### src/rtl/hermes_dma.sv
// hermes_dma: independent SEND and RECEIVE DMA engines between PE memory and a Hermes
// router port. Each engine walks up to two word-aligned segments and shares one memory port.

module hermes_dma_fifo #(
  parameter int DEPTH = 2,
  parameter int CW    = $clog2(DEPTH) + 1
) (
  input  logic          clk_i,
  input  logic          rst_ni,
  input  logic          push_i,
  input  logic [31:0]   data_i,
  input  logic          pop_i,
  output logic [31:0]   data_o,
  output logic [CW-1:0] count_o
);
  localparam int AW = $clog2(DEPTH);

  logic [31:0]   buf_q [DEPTH];
  logic [AW-1:0] rd_ptr_q, wr_ptr_q;
  logic [CW-1:0] count_q;
  logic          do_pop, do_push;

  // A push into a full FIFO is only taken when the head leaves in the same cycle.
  assign do_pop  = pop_i && (count_q != '0);
  assign do_push = push_i && ((count_q != CW'(DEPTH)) || do_pop);

  always_ff @(posedge clk_i) begin
    if (do_push) buf_q[wr_ptr_q] <= data_i;
  end

  always_ff @(posedge clk_i or negedge rst_ni) begin
    if (!rst_ni) begin
      rd_ptr_q <= '0;
      wr_ptr_q <= '0;
      count_q  <= '0;
    end else begin
      if (do_push) wr_ptr_q <= wr_ptr_q + AW'(1);
      if (do_pop)  rd_ptr_q <= rd_ptr_q + AW'(1);
      count_q <= count_q + CW'(do_push) - CW'(do_pop);
    end
  end

  assign data_o  = buf_q[rd_ptr_q];
  assign count_o = count_q;
endmodule

module hermes_dma #(
  parameter int BUF_DEPTH = 2
) (
  input  logic        clk_i,
  input  logic        rst_ni,
  input  logic        start_i,
  input  logic        operation_i,
  input  logic [31:0] size_i,
  input  logic [31:0] size_2_i,
  input  logic [31:0] address_i,
  input  logic [31:0] address_2_i,
  output logic        send_active_o,
  output logic        receive_active_o,
  output logic        mem_en_o,
  output logic [3:0]  mem_we_o,
  output logic [31:0] mem_addr_o,
  output logic [31:0] mem_data_o,
  input  logic [31:0] mem_data_i,
  output logic        tx_o,
  output logic [31:0] data_o,
  input  logic        credit_i,
  input  logic        rx_i,
  input  logic [31:0] data_i,
  output logic        credit_o
);
  localparam int          CW        = $clog2(BUF_DEPTH) + 1;
  localparam logic [31:0] ADDR_MASK = 32'hFFFF_FFFC;

  typedef enum logic { OP_SEND = 1'b0, OP_RECEIVE = 1'b1 } hermes_op_t;
  typedef enum logic [1:0] { IDLE, SEG1, SEG2, DRAIN } eng_state_e;

  // SEND engine state
  eng_state_e    s_state_q, s_state_d;
  logic [31:0]   s_addr_q, s_addr_d, s_rem_q, s_rem_d;
  logic [31:0]   s_addr2_q, s_addr2_d, s_size2_q, s_size2_d;
  logic          s_inflight_q;
  logic [CW-1:0] s_count, s_level, s_count_next;
  logic [31:0]   s_head;
  logic          s_seg, s_rd, s_pop;

  // RECEIVE engine state
  eng_state_e    r_state_q, r_state_d;
  logic [31:0]   r_addr_q, r_addr_d, r_rem_q, r_rem_d;
  logic [31:0]   r_addr2_q, r_addr2_d, r_size2_q, r_size2_d;
  logic [32:0]   r_left_q, r_left_d;
  logic [CW-1:0] r_count;
  logic [31:0]   r_head;
  logic          r_wr, r_push;

  hermes_dma_fifo #(.DEPTH(BUF_DEPTH), .CW(CW)) u_send_fifo (
    .clk_i  (clk_i),
    .rst_ni (rst_ni),
    .push_i (s_inflight_q),
    .data_i (mem_data_i),
    .pop_i  (s_pop),
    .data_o (s_head),
    .count_o(s_count)
  );

  hermes_dma_fifo #(.DEPTH(BUF_DEPTH), .CW(CW)) u_recv_fifo (
    .clk_i  (clk_i),
    .rst_ni (rst_ni),
    .push_i (r_push),
    .data_i (data_i),
    .pop_i  (r_wr),
    .data_o (r_head),
    .count_o(r_count)
  );

  // Memory port: a pending RECEIVE write always beats a SEND read.
  assign r_wr         = ((r_state_q == SEG1) || (r_state_q == SEG2)) && (r_count != '0);
  assign s_seg        = (s_state_q == SEG1) || (s_state_q == SEG2);
  assign s_level      = s_count + CW'(s_inflight_q);
  assign s_rd         = s_seg && (s_level < CW'(BUF_DEPTH)) && !r_wr;
  assign s_pop        = tx_o && credit_i;
  assign s_count_next = s_count + CW'(s_inflight_q) - CW'(s_pop);

  assign credit_o = (r_state_q != IDLE) && (r_count != CW'(BUF_DEPTH)) && (r_left_q != '0);
  assign r_push   = rx_i && credit_o;

  assign send_active_o    = (s_state_q != IDLE);
  assign receive_active_o = (r_state_q != IDLE);
  assign tx_o             = (s_count != '0);
  assign data_o           = tx_o ? s_head : 32'h0;
  assign mem_en_o         = r_wr || s_rd;
  assign mem_we_o         = r_wr ? 4'hF : 4'h0;
  assign mem_addr_o       = r_wr ? r_addr_q : (s_rd ? s_addr_q : 32'h0);
  assign mem_data_o       = r_wr ? r_head : 32'h0;

  always_comb begin
    s_state_d = s_state_q;
    s_addr_d  = s_addr_q;
    s_rem_d   = s_rem_q;
    s_addr2_d = s_addr2_q;
    s_size2_d = s_size2_q;
    case (s_state_q)
      IDLE: begin
        if (start_i && (operation_i == OP_SEND)) begin
          s_addr2_d = address_2_i & ADDR_MASK;
          s_size2_d = size_2_i;
          if (size_i != '0) begin
            s_state_d = SEG1;
            s_addr_d  = address_i & ADDR_MASK;
            s_rem_d   = size_i;
          end else if (size_2_i != '0) begin
            s_state_d = SEG2;
            s_addr_d  = address_2_i & ADDR_MASK;
            s_rem_d   = size_2_i;
          end else begin
            s_state_d = DRAIN;
          end
        end
      end
      SEG1, SEG2: begin
        if (s_rd) begin
          s_addr_d = s_addr_q + 32'd4;
          s_rem_d  = s_rem_q - 32'd1;
          if (s_rem_q == 32'd1) begin
            if ((s_state_q == SEG1) && (s_size2_q != '0)) begin
              s_state_d = SEG2;
              s_addr_d  = s_addr2_q;
              s_rem_d   = s_size2_q;
            end else begin
              s_state_d = DRAIN;
            end
          end
        end
      end
      default: begin
        // Leave as the final flit is handed over so busy drops the next cycle.
        if ((s_count_next == '0) && !s_inflight_q) s_state_d = IDLE;
      end
    endcase
  end

  always_comb begin
    r_state_d = r_state_q;
    r_addr_d  = r_addr_q;
    r_rem_d   = r_rem_q;
    r_addr2_d = r_addr2_q;
    r_size2_d = r_size2_q;
    r_left_d  = r_left_q - 33'(r_push);
    case (r_state_q)
      IDLE: begin
        if (start_i && (operation_i == OP_RECEIVE)) begin
          r_addr2_d = address_2_i & ADDR_MASK;
          r_size2_d = size_2_i;
          r_left_d  = {1'b0, size_i} + {1'b0, size_2_i};
          if (size_i != '0) begin
            r_state_d = SEG1;
            r_addr_d  = address_i & ADDR_MASK;
            r_rem_d   = size_i;
          end else if (size_2_i != '0) begin
            r_state_d = SEG2;
            r_addr_d  = address_2_i & ADDR_MASK;
            r_rem_d   = size_2_i;
          end else begin
            r_state_d = DRAIN;
          end
        end
      end
      SEG1, SEG2: begin
        if (r_wr) begin
          r_addr_d = r_addr_q + 32'd4;
          r_rem_d  = r_rem_q - 32'd1;
          if (r_rem_q == 32'd1) begin
            if ((r_state_q == SEG1) && (r_size2_q != '0)) begin
              r_state_d = SEG2;
              r_addr_d  = r_addr2_q;
              r_rem_d   = r_size2_q;
            end else begin
              r_state_d = IDLE;
            end
          end
        end
      end
      default: r_state_d = IDLE;
    endcase
  end

  always_ff @(posedge clk_i or negedge rst_ni) begin
    if (!rst_ni) begin
      s_state_q    <= IDLE;
      s_addr_q     <= '0;
      s_rem_q      <= '0;
      s_addr2_q    <= '0;
      s_size2_q    <= '0;
      s_inflight_q <= 1'b0;
      r_state_q    <= IDLE;
      r_addr_q     <= '0;
      r_rem_q      <= '0;
      r_addr2_q    <= '0;
      r_size2_q    <= '0;
      r_left_q     <= '0;
    end else begin
      s_state_q    <= s_state_d;
      s_addr_q     <= s_addr_d;
      s_rem_q      <= s_rem_d;
      s_addr2_q    <= s_addr2_d;
      s_size2_q    <= s_size2_d;
      s_inflight_q <= s_rd;
      r_state_q    <= r_state_d;
      r_addr_q     <= r_addr_d;
      r_rem_q      <= r_rem_d;
      r_addr2_q    <= r_addr2_d;
      r_size2_q    <= r_size2_d;
      r_left_q     <= r_left_d;
    end
  end
endmodule

### config.mk
export PLATFORM = ihp-sg13g2
export DESIGN_NAME = hermes_dma
export DESIGN_NICKNAME = d
export VERILOG_FILES = /design/src/rtl/hermes_dma.sv
export SDC_FILE = /design/constraint.sdc
export NUM_CORES = 1
export LEC_CHECK = 0
export ABC_AREA = 1
export BUFFER_PORTS_ARGS = -buffer_cell sg13g2_buf_2
export CAP_MARGIN = 10
export CORE_MARGIN = 22
export CORE_UTILIZATION = 45
export DETAILED_ROUTE_END_ITERATION = 8
export PLACE_DENSITY = 0.73
export SETUP_SLACK_MARGIN = 0.15
export SLEW_MARGIN = 20
export SYNTH_ARGS = -nofsm -noshare
export SYNTH_HDL_FRONTEND = slang
export SYNTH_SLANG_ARGS = --single-unit
### constraint.sdc
create_clock -name clk_i -period 8.8 [get_ports clk_i]
set_input_delay 1.76 -clock clk_i [delete_from_list [all_inputs] [get_ports clk_i]]
set_output_delay 1.76 -clock clk_i [all_outputs]
set_load 0.02 [all_outputs]
# Word-level counts from Yosys, hierarchy flattened
# Memories as Yosys holds them, arrays and structs flattened.
# Index checks and enable logic that the tools add are counted.
dict set report totals {
  register_bits 298
  latchBits 0
  ram_bits 128
  rom_bits 0
  input_bits 198
  mem_count 2
}
# memory depth width read_ports rd_ports_with_merged_regs write_ports line_no
set memory_table {}
lappend memory_table {u_recv_fifo.buf_q 2 32 1 0 1 18} ;# logic [31:0] buf_q [DEPTH];
lappend memory_table {u_send_fifo.buf_q 2 32 1 0 1 18}
dict set report op_classes {
  add_sub_neg 16
  multipliers 0
  div_mod_pow 0
  magnitude_cmp 1
  n_eq_ne 16
  shift 0
  muxes 48
  bitwise_logic 1
  reduce_logical 46
}
# operator count
set op_table {}
lappend op_table {{32-bit two-way mux} 24}
lappend op_table {{32-bit one-hot mux with 2 select lines} 4}
lappend op_table {{32-bit nonzero test} 4}
lappend op_table {{33-bit two-way mux} 2}
lappend op_table {{32-bit by 3-bit adder with 32-bit output, second input constant} 2}
lappend op_table {{32-bit by 1-bit == test with 1-bit output, second input constant} 2}
lappend op_table {{32-bit by 1-bit subtractor with 32-bit output, second input constant} 2}
lappend op_table {{32-bit by 32-bit adder with 33-bit output} 1}
lappend op_table {{33-bit nonzero test} 1}
lappend op_table {{33-bit by 1-bit subtractor with 33-bit output} 1}
lappend op_table {{2-bit two-way mux} 9}
lappend op_table {{1-bit logical AND} 16}
lappend op_table {{2-bit inequality test, second input constant} 8}
lappend op_table {{4-bit AND reduction} 3}
lappend op_table {{2-bit nonzero test} 6}
lappend op_table {{2-bit one-hot mux with 2 select lines} 2}
lappend op_table {{2-bit by 1-bit adder with 2-bit output} 3}
lappend op_table {{2-bit zero test} 3}
lappend op_table {{1-bit two-way mux} 6}
lappend op_table {{3-bit inequality test, second input constant} 2}
lappend op_table {{2-bit by 1-bit subtractor with 2-bit output} 3}
lappend op_table {{1-bit logical OR} 5}
lappend op_table {{1-bit adder, second input constant} 4}
lappend op_table {{2-bit by 1-bit == test with 1-bit output, second input constant} 2}
lappend op_table {{9 further kinds} 13}

# Logic depth before layout (Yosys ltp)
# Gate-level depths: netlist of the first run.
dict set report logic_depth {
  depth_word 8
  ltp_mapped 39
  ltp_nobuf 38
}

# Cells and area by module
# A second synthesis of the first run with hierarchy kept.
dict set report unflattened {
  hier_cells 3296
  area_unflattened_um2 46152.9
}
# mod instances cells_each area_per_inst_um2 seq_area_each_um2
set by_module_without_submodules {}
lappend by_module_without_submodules {hermes_dma 1 2684 34700.4 14010.8}
lappend by_module_without_submodules {hermes_dma_fifo 2 306 5726.2 3331.2}

# Least setup slack after synthesis of the first run
# OpenSTA, ideal clock, no wires.
dict set report synth_path {
  path_kind {in2reg}
  startpoint {input size_i[1]}
  endpoint {register r_left_q[29]}
  setup_time_ns 0.120
  t_arrival_ns 3.873
  required_ns 8.680
  setup_slack_ns 4.807
  cell_stages 34
  path_cell_list {buf_4 -> nor2_1 -> o21ai_1 -> inv_1 -> a21oi_1 -> nand2_1 -> nand2b_1 -> nand3_1 -> nand2b_1 -> nand3b_1 -> nand2_1 -> nand3_1 -> nand2_1 -> nand3_1 -> nand2_2 -> nand3_1 -> nand2_1 -> nand3_1 -> nand2_1 -> nand3_1 -> nand2_1 -> nand2_1 -> nand2_1 -> nand3_1 -> nand2_1 -> nand2_1 -> nand2_1 -> nand2_1 -> nand2_2 -> nand2_1 -> nand2_1 -> nand2b_1 -> nand3_1 -> nand2_1}
}
dict set report synth_via {
  elab_chain_len 3
}
# element line_no
set synth_rtl {}
lappend synth_rtl {{start: declaration} 54} ;# input logic [31:0] size_i,
lappend synth_rtl {{32-bit by 32-bit adder with 33-bit output} 194} ;# r_left_d = {1'b0, size_i} + {1'b0, size_2_i};
lappend synth_rtl {{33-bit two-way mux} 191} ;# if (start_i && (operation_i == OP_RECEIVE)) begin
lappend synth_rtl {{33-bit two-way mux} 189} ;# case (r_state_q)
lappend synth_rtl {{named net r_left_d[29]} 91} ;# logic [32:0] r_left_q, r_left_d;
lappend synth_rtl {{end signal: assignment} 253} ;# r_left_q <= r_left_d;
lappend synth_rtl {{end: declaration} 91}
# The timed path passes the listed nets, and every way through them passes these cells.
# A chain may end at the register's enable or synchronous reset.

# Final worst setup path of the first run
dict set report layout_path {
  startpoint {input size_i[0]}
  endpoint {register r_left_q[29]}
}
# The elaborated chain is that of the path after synthesis.

==> results.md, run 1 <==
- Status: completed
- Worst hold start: u_send_fifo.buf_q[1][6]
- IO Pins: 303
- Clock skew: 12.28 ps
- CP Launch Type: primary input
- DP HPWL: 86,810 um
- Fmax: 233.9 MHz
- CTS tree: built
- Vias in the first global route: 23,240
- TritonCTS sink count: 422
- Die Y: roughly 360 um
- Delay-heaviest family, CP: simple AND/OR/NAND/NOR gates
- Crit path max fanout: 4
- Most common cell type on the critical path: nand2_1
- Metal2 wire length: between 40,000 and 50,000 um
- Most area-consuming cells after synthesis: dfrbpq_1 (46%), o21ai_1 (11%), nand2_1 (10%), a21oi_1 (6.0%), inv_1 (5.7%)
- Gpl congestion: 0.5877
- Clock buffer depth: 3
- Dominant cell type by area after synthesis: dfrbpq_1
- Static Leak: 3213 nW
- Number of fill cells in the layout: about 5,700
- Crit path buffers/inverters: 2
- Cell with the most instances after synthesis: nand2_1
- Setup_tns: 0 ps
- Total wire length: 107,500 um
- PostCTS Resize Cnt: 0
- CP peak stage delay: 130 ps
- Top cells by count, synth: nand2_1 (613), o21ai_1 (548), inv_1 (469)
- Final Hold Vio Count: 0
- CTS H-tree lvls: 3
- Slew Limit Fails: 0
- GR Util All Layers: 10.60%
- Initial antenna violation count: 0
- Setup bufs post-CTS: 0
- Core area: around 100,000 um^2
- Vias: 23,540
- Crit share post-route: around half
- Power Total: 9.122 mW
- Nets: between 4,000 and 5,000
- WP data required: 8980 ps
- Count of input and output buffers: 296
- Metal4 WL: 5332 um
- Final cell count without fillers: 3,899
- Pin count of the biggest net entering global routing: 9
- P&R area growth vs syn: 15.22%
- Complex-gate fraction of the synthesized area: between 10% and 20%
- Starting DRT DRC Count: between 1,000 and 1,500
- Peak VDD IR: 5481 uV
- Worst Setup SP: size_i[0]
- Arr. time, crit path: about 4500 ps
- Syn. warnings: 1
- Critical path class: primary input to flop
- Tap Cells: 0
- Routed vias/inst: ~6.0
- Share of cells above drive strength 1: ~11%
- Cell area after synthesis: 44,590 um^2
- Worst reg2reg path startpoint: r_state_q[1]
- Uppermost layer routed: Metal5
- CTS Buf Count: 62
- Simple-Gate Fraction of Synth Area: 22.11%
- Gate count after technology mapping: 3,357
- RSZ-0062 raised after global routing: no
- Minimum hold slack: 286.5 ps
- Worst slew margin: 77.39%
- ANT nets after route: 0
- PwrDens: 177.6 nW/um^2
- # rows: 83
- XOR/XNOR Fraction of Synth Area: 1.335%
- Yosys reg bits: 422
- Syn avg cell area: approximately 13 um^2
- Sequential share of the synthesized area: approximately 46%
- First-pass DRT Iterations: 7
- Cell variety after synth: 36
- Mux contribution to synthesized area: 0.04070%
- Worst min-delay path category: flop to flop
- GRT overflow: 0
- Final setup fails: 0
- Clock-pin slew on the worst setup and hold paths: roughly 20 ps
- DIE AREA: about 130,000 um^2
- First-pass GRT wire length: 159,900 um
- Clock latency on the worst-skew pair: 300 ps
- Utilization after layout: 52.08%
- Max Cap Viol: 0
- Metal3 wire len: between 50,000 and 60,000 um
- Element type at the critical path end: flop
- Number of remaining DRC errors: 0
- CTS Hold Bufs: 0
- Starting Density: 45.20%
- Top_reg_cell synth: dfrbpq_1
- Minimum clock period: ~4300 ps
- Die X: about 360 um
- Antenna Cells: 0
- Placed cells: ~3,800
- Share of the synthesized area in the top cell type: a little under half
- Worst path slowest cell: o21ai_1
- Pins over their fanout limit: 0
- Cell chosen for the clock root: buf_16
- Largest family of logic cells by synthesized area: simple AND/OR/NAND/NOR gates
- Worst-Margin Slew: 566.8 ps
- DR WL/cell: around 28 um
-- cell usage in the layout, fill, tap and decap left out, types with 49 or more instances in the layout --
cell and instances:
nor4_1 49, nand3_1 129, buf_16 65, inv_1 471, buf_1 284, a21oi_1 295
o21ai_1 548, buf_2 296, nor2_1 249, tiehi 128, nand2_1 613, dfrbpq_1 422
-- sequential cells by signal (all words and copies together) (netlist names) --
signal and cells:
u_recv_fifo.buf_q 64, r_size2_q 32, r_addr_q 30, r_left_q 33
u_recv_fifo.wr_ptr_q 1, u_send_fifo.count_o 2, u_recv_fifo.count_o 2, u_send_fifo.wr_ptr_q 1
r_addr2_q 30, u_recv_fifo.rd_ptr_q 1, s_inflight_q 1, s_rem_q 32
s_size2_q 32, r_state_q 2, u_send_fifo.rd_ptr_q 1, s_addr_q 30
s_state_q 2, u_send_fifo.buf_q 64, s_addr2_q 30, r_rem_q 32
-- tightest hold or removal path, stage by stage, from the launching register on --
cell	delay [ps]
dfrbpq_1	170
nand2_1	40
o21ai_1	40
-- metrics by stage --
| step | worst slack [ps] | cell area (um^2) |
|---|---|---|
| CTS | 4534 | 51370 |
| floorplan | 4807 | 45510 |
| global placement | 4299 | 48410 |
| detailed placement | 4256 | 48410 |
| finish | 4525 | 51370 |
| global route | 4221 | 51370 |
-- cell families after synthesis --
group | count (synthesis)
simple gates | 1225
compound gates | 940
buf+inv | 726
flops | 422
xor+xnor | 41
other cells | 2
mux | 1
-- where the power goes --
group / internal [mW] / switching, mW
Sequential: 3.91 / 0.386
Combinational: 1.09 / 2.08
Clock: 1.07 / 0.587
Total: 6.07 / 3.05
-- layer usage --
metal / vias up / track usage [%]
Metal4: 26 / 0.2908
Metal5: - / 0.1250
Metal1: 12170 / -
Metal3: 758 / 18.92
Metal2: 10590 / 23.44
-- cell type report --
type / instances / area (um^2) / area share (%)
Clock inverter: 2 / 10.89 / 0.02119
Timing Repair Buffer: 580 / 4746 / 9.240
Clock buffer: 65 / 2948 / 5.740
Sequential cell: 422 / 20670 / 40.24
Tie cell: 130 / 943.5 / 1.837
Inverter: 493 / 2745 / 5.344
Multi-Input combinational cell: 2207 / 19300 / 37.57
-- worst paths after layout --
| check | end | slack [ps] | cells after the start |
|---|---|---|---|
| max | r_left_q[29] | 4520 | 34 |
| min | u_send_fifo.buf_q[1][6] | 290 | 2 |
| max reg2reg | s_rem_q[12] | 5420 | 18 |
| min reg2reg | u_send_fifo.buf_q[1][6] | 290 | 2 |
| max in group asynchronous | r_size2_q[17] | 5650 | 7 |
| min in group asynchronous | r_left_q[32] | 1680 | 1 |
(Power assumes the default switching activity.)
==> inputs of run 2 (changes only) <==
ABC_AREA = 0   (was 1)
clock period = 3.95 ns   (was 8.8 ns; I/O delays follow)
==> run 2 against run 1 <==
  * Sequential share of layout area increased by 0.22 points
  * Die area up 1.9%
  * First-iteration DRC count decreased by 14%
  * Via count is 10% lower
  * Final area down 0.54%
  * Clock-buffer cell count unchanged
  * Clock power increased by 120%
  * Utilization fell by 0.83 points
  * Global-route usage shrank 0.37 points
  * Flip-flop and latch count unchanged
  * Total power up 63%
==> results.md, run 2 <==
- # rows: 83 (unchanged)
- ANT nets after route: 0 (unchanged)
- CTS H-tree lvls: 3 (unchanged)
- Total wire length: 105,400 um (-1.9%)
- Top Registers: u_recv_fifo.buf_q (64), u_send_fifo.buf_q (64), r_left_q (33)
- Metal2 wire length: 49,730 um (+2.2%)
- CTS tree: built
- Pin count of the biggest net entering global routing: 9 (unchanged)
- PostCTS Resize Cnt: 0 (unchanged)
- Top_reg_cell synth: dfrbpq_1
- DP Worst Slack: 844.7 ps (-3411 ps)
- Clock-pin slew on the worst setup and hold paths: 30 ps (about the same)
- Uppermost layer routed: Metal5
- CTS Hold Bufs: 0 (unchanged)
- Count of input and output buffers: 296 (unchanged)
- Vias in the first global route: 21,490 (-7.6%)
- Peak VDD IR: 5185 uV (-5.4%)
- Starting Density: 45.67% (+0.47 points)
- Worst min-delay path category: flop to flop
- Clock buffer depth: 3 (unchanged)
- Die X: 362.1 um (+0.92%)
- Number of remaining DRC errors: 0 (unchanged)
- Metal3 wire len: 52,390 um (-1.3%)
- Final setup fails: 0 (unchanged)
- Final setup margin: 495.3 ps (-4030 ps)
- Nets: 3,458 (-16%)
- CTS Buf Count: 62 (unchanged)
- Worst-Margin Slew: 571.8 ps (+4.971 ps)
- Clock skew: 5.842 ps (-6.440 ps)
- Placed cell areas: 48,140 um^2 (-0.57%)
- Critical path class: flop to primary output
- Setup_tns: 0 ps (unchanged)
- Crit path max fanout: 8 (+4)
- Crit share post-route: 87.46%
- Slew Limit Fails: 0 (unchanged)
- Commonest cells after routing, fill and taps aside: dfrbpq_1 (422), a21oi_1 (339), buf_2 (297)
- Status: completed
- Antenna Cells: 0 (unchanged)
- IO Pins: 303 (unchanged)
- PwrDens: 291.0 nW/um^2 (+64%)
- Top cells by count, synth: dfrbpq_1 (422), a21oi_1 (339), mux2_1 (280)
- CP Launch Type: flop
- Cell chosen for the clock root: buf_16
- Routed vias/inst: 6.471 (+7.2%)
- Initial antenna violation count: 0 (unchanged)
- Utilization after layout: 51.25% (-0.83 points)
- Clock latency on the worst-skew pair: 300 ps (about the same)
- Die Y: 362.1 um (+0.92%)
- Dominant cell type by area after synthesis: dfrbpq_1
- Final Hold Vio Count: 0 (unchanged)
- Element type at the critical path end: primary output
- Gate count after technology mapping: 2,869 (-15%)
- Share of the synthesized area in the top cell type: 45.41% (-0.96 points)
- Vias: 21,110 (-10%)
- Most common cell after layout, fill and taps aside: dfrbpq_1
- GR Util All Layers: 10.23% (-0.37 points)
- Core area: 99,690 um^2 (+1.1%)
- Sequential share of the synthesized area: 45.41% (-0.96 points)
- Final instance area: 51,090 um^2 (-0.54%)
- Pins over their fanout limit: 0 (unchanged)
- Syn avg cell area: 15.87 um^2 (+19%)
- Share of cells above drive strength 1: 11.53% (+0.29 points)
- Yosys reg bits: 422 (unchanged)
- Max Cap Viol: 0 (unchanged)
- Metal4 WL: 3278 um (-39%)
- Static Leak: 3327 nW (+3.6%)
- Gpl congestion: 0.5781 (-1.6%)
- First-pass DRT Iterations: 8 (+1)
- Minimum clock period: 3455 ps
- First-pass GRT wire length: 157,300 um (-1.6%)
- Fmax: between 200 and 300 MHz
- Setup bufs post-CTS: 0 (unchanged)
- Starting DRT DRC Count: 1,060 (-14%)
- Arr. time, crit path: 2660 ps (-1800 ps)
- P&R area growth vs syn: 12.22%
- Syn. warnings: 1 (unchanged)
- Tap Cells: 0 (unchanged)
- Minimum hold slack: 284.7 ps (-1.784 ps)
- WP data required: 3160 ps (-5820 ps)
- DR WL/cell: 32.32 um (+17%)
- Cell area after synthesis: 45,530 um^2 (+2.1%)
- TritonCTS sink count: 422 (unchanged)
- Cell variety after synth: 38 (+5.6%)
- GRT overflow: 0 (unchanged)
- RSZ-0062 raised after global routing: no
- DP HPWL: 83,850 um (-3.4%)
- Cell with the most instances after synthesis: dfrbpq_1
- DIE AREA: 131,100 um^2 (+1.9%)
- Worst slew margin: 77.20% (-0.20 points)
- Most area-consuming cells after synthesis: dfrbpq_1 (45%), mux2_1 (11%), a21oi_1 (6.8%), buf_1 (4.4%), o21ai_1 (3.7%)
==> run 2: cell count changes after synthesis, sizes merged, moves of 40 or more <==
cell,previous run,this run
nand3,129,52
nand2b,37,80
xnor2,32,79
xor2,9,53
o21ai,548,187
nand2,632,234
nor2,279,192
nor2b,18,58
a21oi,295,339
inv,493,113
buf,233,359
mux2,1,280
==> run 2: cell families after synthesis <==
kind of cell,count (synthesis),synth area share [%]
AO/OA/AOI/OAI,698,15.10
XOR/XNOR,132,4.209
buffers and inverters,472,7.756
flip-flops,422,45.41
multiplexers,280,11.16
other,2,0.03188
AND/OR/NAND/NOR,863,16.34
==> run 2: through the flow <==
stage	cells	power (mW)
finish	3262	14.87
detailed placement	3196	11.19
CTS	3262	14.88
global placement	3196	11.12
global route	3262	15.45
floorplan	2997	10.19
==> run 2: per-layer routing <==
metal   up-vias  GRT usage, %
Metal2     9823         22.80
Metal3      522         18.38
Metal5        -             0
Metal4        5       0.07407
Metal1    10760             -
==> run 2: power breakdown <==
part	internal (mW)	switching [mW]
clock network	2.39	1.30
registers	7.33	0.556
logic	1.53	1.76
==> run 2: final cells by class <==
cell class / count / area [um^2]
Fill cell: 5664 / 48600
Sequential cell: 422 / 20670
Clock inverter: 1 / 7.258
Timing Repair Buffer: 558 / 4589
Tie cell: 130 / 943.5
Clock buffer: 65 / 2948
Multi-Input combinational cell: 1973 / 21310
Inverter: 113 / 620.5
==> run 2: worst paths after layout <==
path                                      start              endpoint  slack (ps)  cells after the start
hold reg to reg            u_recv_fifo.wr_ptr_q  u_recv_fifo.wr_ptr_q         280                      1
setup / recovery                   r_state_q[0]         mem_addr_o[8]         500                     10
min in group asynchronous                rst_ni         r_addr2_q[18]         790                      1
hold / removal             u_recv_fifo.wr_ptr_q  u_recv_fifo.wr_ptr_q         280                      1
setup reg to reg                   r_state_q[0]           s_addr_q[4]         950                     13
max in group asynchronous                rst_ni          r_left_q[17]        2120                      5
==> run 2: critical path, stage by stage (launching register included) <==
cell      delay, ps
dfrbpq_1        220
nand2b_1        260
and2_1          280
or2_1           230
inv_1           200
nor2_1          380
buf_1           260
buf_1           220
a22oi_1         150
inv_1            60
buf_2           110
==> inputs of run 3 (changes only) <==
ABC_AREA = 1   (was 0)
==> run 3 against run 2 <==
  * Critical path depth increased by 24
  * Routed wire length increased by 4.2%
  * Flip-flop and latch count unchanged
  * Total power increased by 37%
  * Utilization increased by 0.90 points
  * Worst setup slack improved by 210 ps
  * Clock power about the same
  * Sequential share of layout area decreased by 0.28 points
  * Non-clock buffer count increased by 30
  * Combinational power increased by 120%
  * Final area increased by 0.69%
  * Largest cell class is now flip-flops and latches
  * Highest routed layer unchanged
==> results.md, run 3 (synthesis gave the netlist of run 1 again) <==
- Status: completed
- Count of input and output buffers: 296 (unchanged)
- ANT nets after route: 0 (unchanged)
- Arr. time, crit path: 3420 ps (+760 ps)
- Clock skew: 13.28 ps (+7.441 ps)
- Vias in the first global route: 23,310 (+8.5%)
- RSZ-0062 raised after global routing: no
- CTS Hold Bufs: 0 (unchanged)
- Share of cells above drive strength 1: 11.34% (-0.19 points)
- P&R area growth vs syn: 15.38%
- Max Cap Viol: 0 (unchanged)
- Vias: 23,800 (+13%)
- Total wire length: 109,800 um (+4.2%)
- WP data required: 4130 ps (+970 ps)
- Gpl congestion: 0.5937 (+2.7%)
- Initial antenna violation count: 0 (unchanged)
- NetSw: 6.829 mW (+89%)
- Worst slew margin: 80.76% (+3.6 points)
- GRT overflow: 0 (unchanged)
- Final Hold Vio Count: 0 (unchanged)
- Tap Cells: 0 (unchanged)
- Element type at the critical path end: flop
- Static Leak: 3214 nW (-3.4%)
- Final setup fails: 0 (unchanged)
- PostCTS Resize Cnt: 0 (unchanged)
- GR Util All Layers: 10.82% (+0.59 points)
- IO Pins: 303 (unchanged)
- Slew Limit Fails: 0 (unchanged)
- Die X: 358.8 um (-0.92%)
- Combinational share of power: 35.0% (+13 points)
- Most common cell after layout, fill and taps aside: nand2_1
- TritonCTS sink count: 422 (unchanged)
- Pint: 13.54 mW (+20%)
- Core area: 98,640 um^2 (-1.1%)
- CTS Buf Count: 62 (unchanged)
- Setup_tns: 0 ps (unchanged)
- Starting DRT DRC Count: 1,499 (+41%)
- Worst min-delay path category: flop to flop
- Switching share of power: 33.53% (+9.2 points)
- Worst-Margin Slew: 482.5 ps (-89.25 ps)
- Final cell count without fillers: 3,907 (+20%)
- Minimum clock period: 3243 ps (-211.7 ps)
- Clock buffer depth: 3 (unchanged)
- Top Registers: u_recv_fifo.buf_q (64), u_send_fifo.buf_q (64), r_left_q (33)
- Peak VDD IR: 27,140 uV (+420%)
- DP HPWL: 89,220 um (+6.4%)
- Crit share post-route: 82.10% (-5.4 points)
- Starting Density: 45.20% (-0.47 points)
- CP Launch Type: primary input
- Minimum hold slack: 288.2 ps (+3.516 ps)
- Placed cells: 3,840 (+20%)
- Pins over their fanout limit: 0 (unchanged)
- DR WL/cell: 28.11 um (-13%)
- First-pass GRT wire length: 162,500 um (+3.3%)
- Crit path buffers/inverters: 2 (-3)
- Crit path max fanout: 4 (-4)
- Setup bufs post-CTS: 0 (unchanged)
- Pin count of the biggest net entering global routing: 9 (unchanged)
- Number of remaining DRC errors: 0 (unchanged)
- Most common cell type on the critical path: nand2_1
- PwrDens: 396.0 nW/um^2 (+36%)
- Power Total: 20.37 mW (+37%)
- CTS H-tree lvls: 3 (unchanged)
- Clock-pin slew on the worst setup and hold paths: 30 ps (about the same)
- Die Y: 358.8 um (-0.92%)
- CP peak stage delay: 140 ps (-240 ps)
- Worst path slowest cell: o21ai_1
- Delay-heaviest family, CP: simple AND/OR/NAND/NOR gates
- Fmax: 308.4 MHz (+6.5%)
- CTS tree: built
- Cell chosen for the clock root: buf_16
- First-pass DRT Iterations: 5 (-3)
- Seq pwr share: 46.9% (-6.1 points)
- Utilization after layout: 52.15% (+0.90 points)
- Clock latency on the worst-skew pair: 300 ps (about the same)
- Antenna Cells: 0 (unchanged)
- DIE AREA: 128,700 um^2 (-1.8%)
- Clock power share: 18.1% (-6.7 points)
- Nets: 4,102 (+19%)
- Commonest cells after routing, fill and taps aside: nand2_1 (613), o21ai_1 (548), inv_1 (471)
- Routed vias/inst: 6.091 (-5.9%)
- # rows: 83 (unchanged)
- Critical path class: primary input to flop
-- run 3: path summary, 6_finish.rpt --
kind,start,end,slack [ps],depth (start not counted)
worst max-delay path,size_i[0],r_left_q[31],710,34
worst min-delay path,u_recv_fifo.buf_q[1][1],u_recv_fifo.buf_q[1][1],290,2
worst max register to register,r_addr_q[2],r_addr_q[31],730,37
worst min register to register,u_recv_fifo.buf_q[1][1],u_recv_fifo.buf_q[1][1],290,2
max in group asynchronous,rst_ni,r_rem_q[18],2170,5
min in group asynchronous,rst_ni,r_rem_q[10],810,1
-- run 3: worst register-to-register path: cells and delay by family, from the launching register on --
kind                   cells  stage delay (ps)
XOR/XNOR                   1              100
buffers and inverters     11              470
AO/OA/AOI/OAI              2              160
AND/OR/NAND/NOR           23             2190
flip-flops                 1              220
-- run 3: stage by stage --
| step | worst slack (ps) | cell area [um^2] |
|---|---|---|
| 3_5_place_dp | 487.8 | 48480 |
| 4_1_cts | 732.1 | 51440 |
| 5_1_grt | 383.3 | 51440 |
| 6_report | 707.0 | 51440 |
| 3_3_place_gp | 584.7 | 48480 |
| 2_1_floorplan | 926.9 | 45510 |
-- run 3: per-layer routing --
layer	routed length, um	global-route usage [%]	part of all wire (%)	up-vias
Metal5	276	0.03722	0.25	-
Metal4	5692	0.3436	5.2	23
Metal3	54600	19.53	50	769
Metal2	49270	23.72	45	10810
Metal1	-	-	-	12190
-- run 3: area by class of cell --
cell class                      count  area [um^2]
Sequential cell                   422        20670
Fill cell                        5729        47200
Inverter                          493         2745
Timing Repair Buffer              588         4819
Tie cell                          130        943.5
Multi-Input combinational cell   2207        19300
Clock inverter                      2        10.89
Clock buffer                       65         2948
-- run 3: power by group through the flow --
| stage | combinational [mW] | clock (mW) | sequential, mW |
|---|---|---|---|
| 2_1_floorplan | 4.85 | 0 | 9.24 |
| 3_3_place_gp | 6.87 | 0 | 9.54 |
| 3_5_place_dp | 7.01 | 0 | 9.58 |
| 4_1_cts | 7.06 | 3.71 | 9.54 |
| 5_1_grt | 7.93 | 3.85 | 9.70 |
| 6_report | 7.12 | 3.69 | 9.56 |
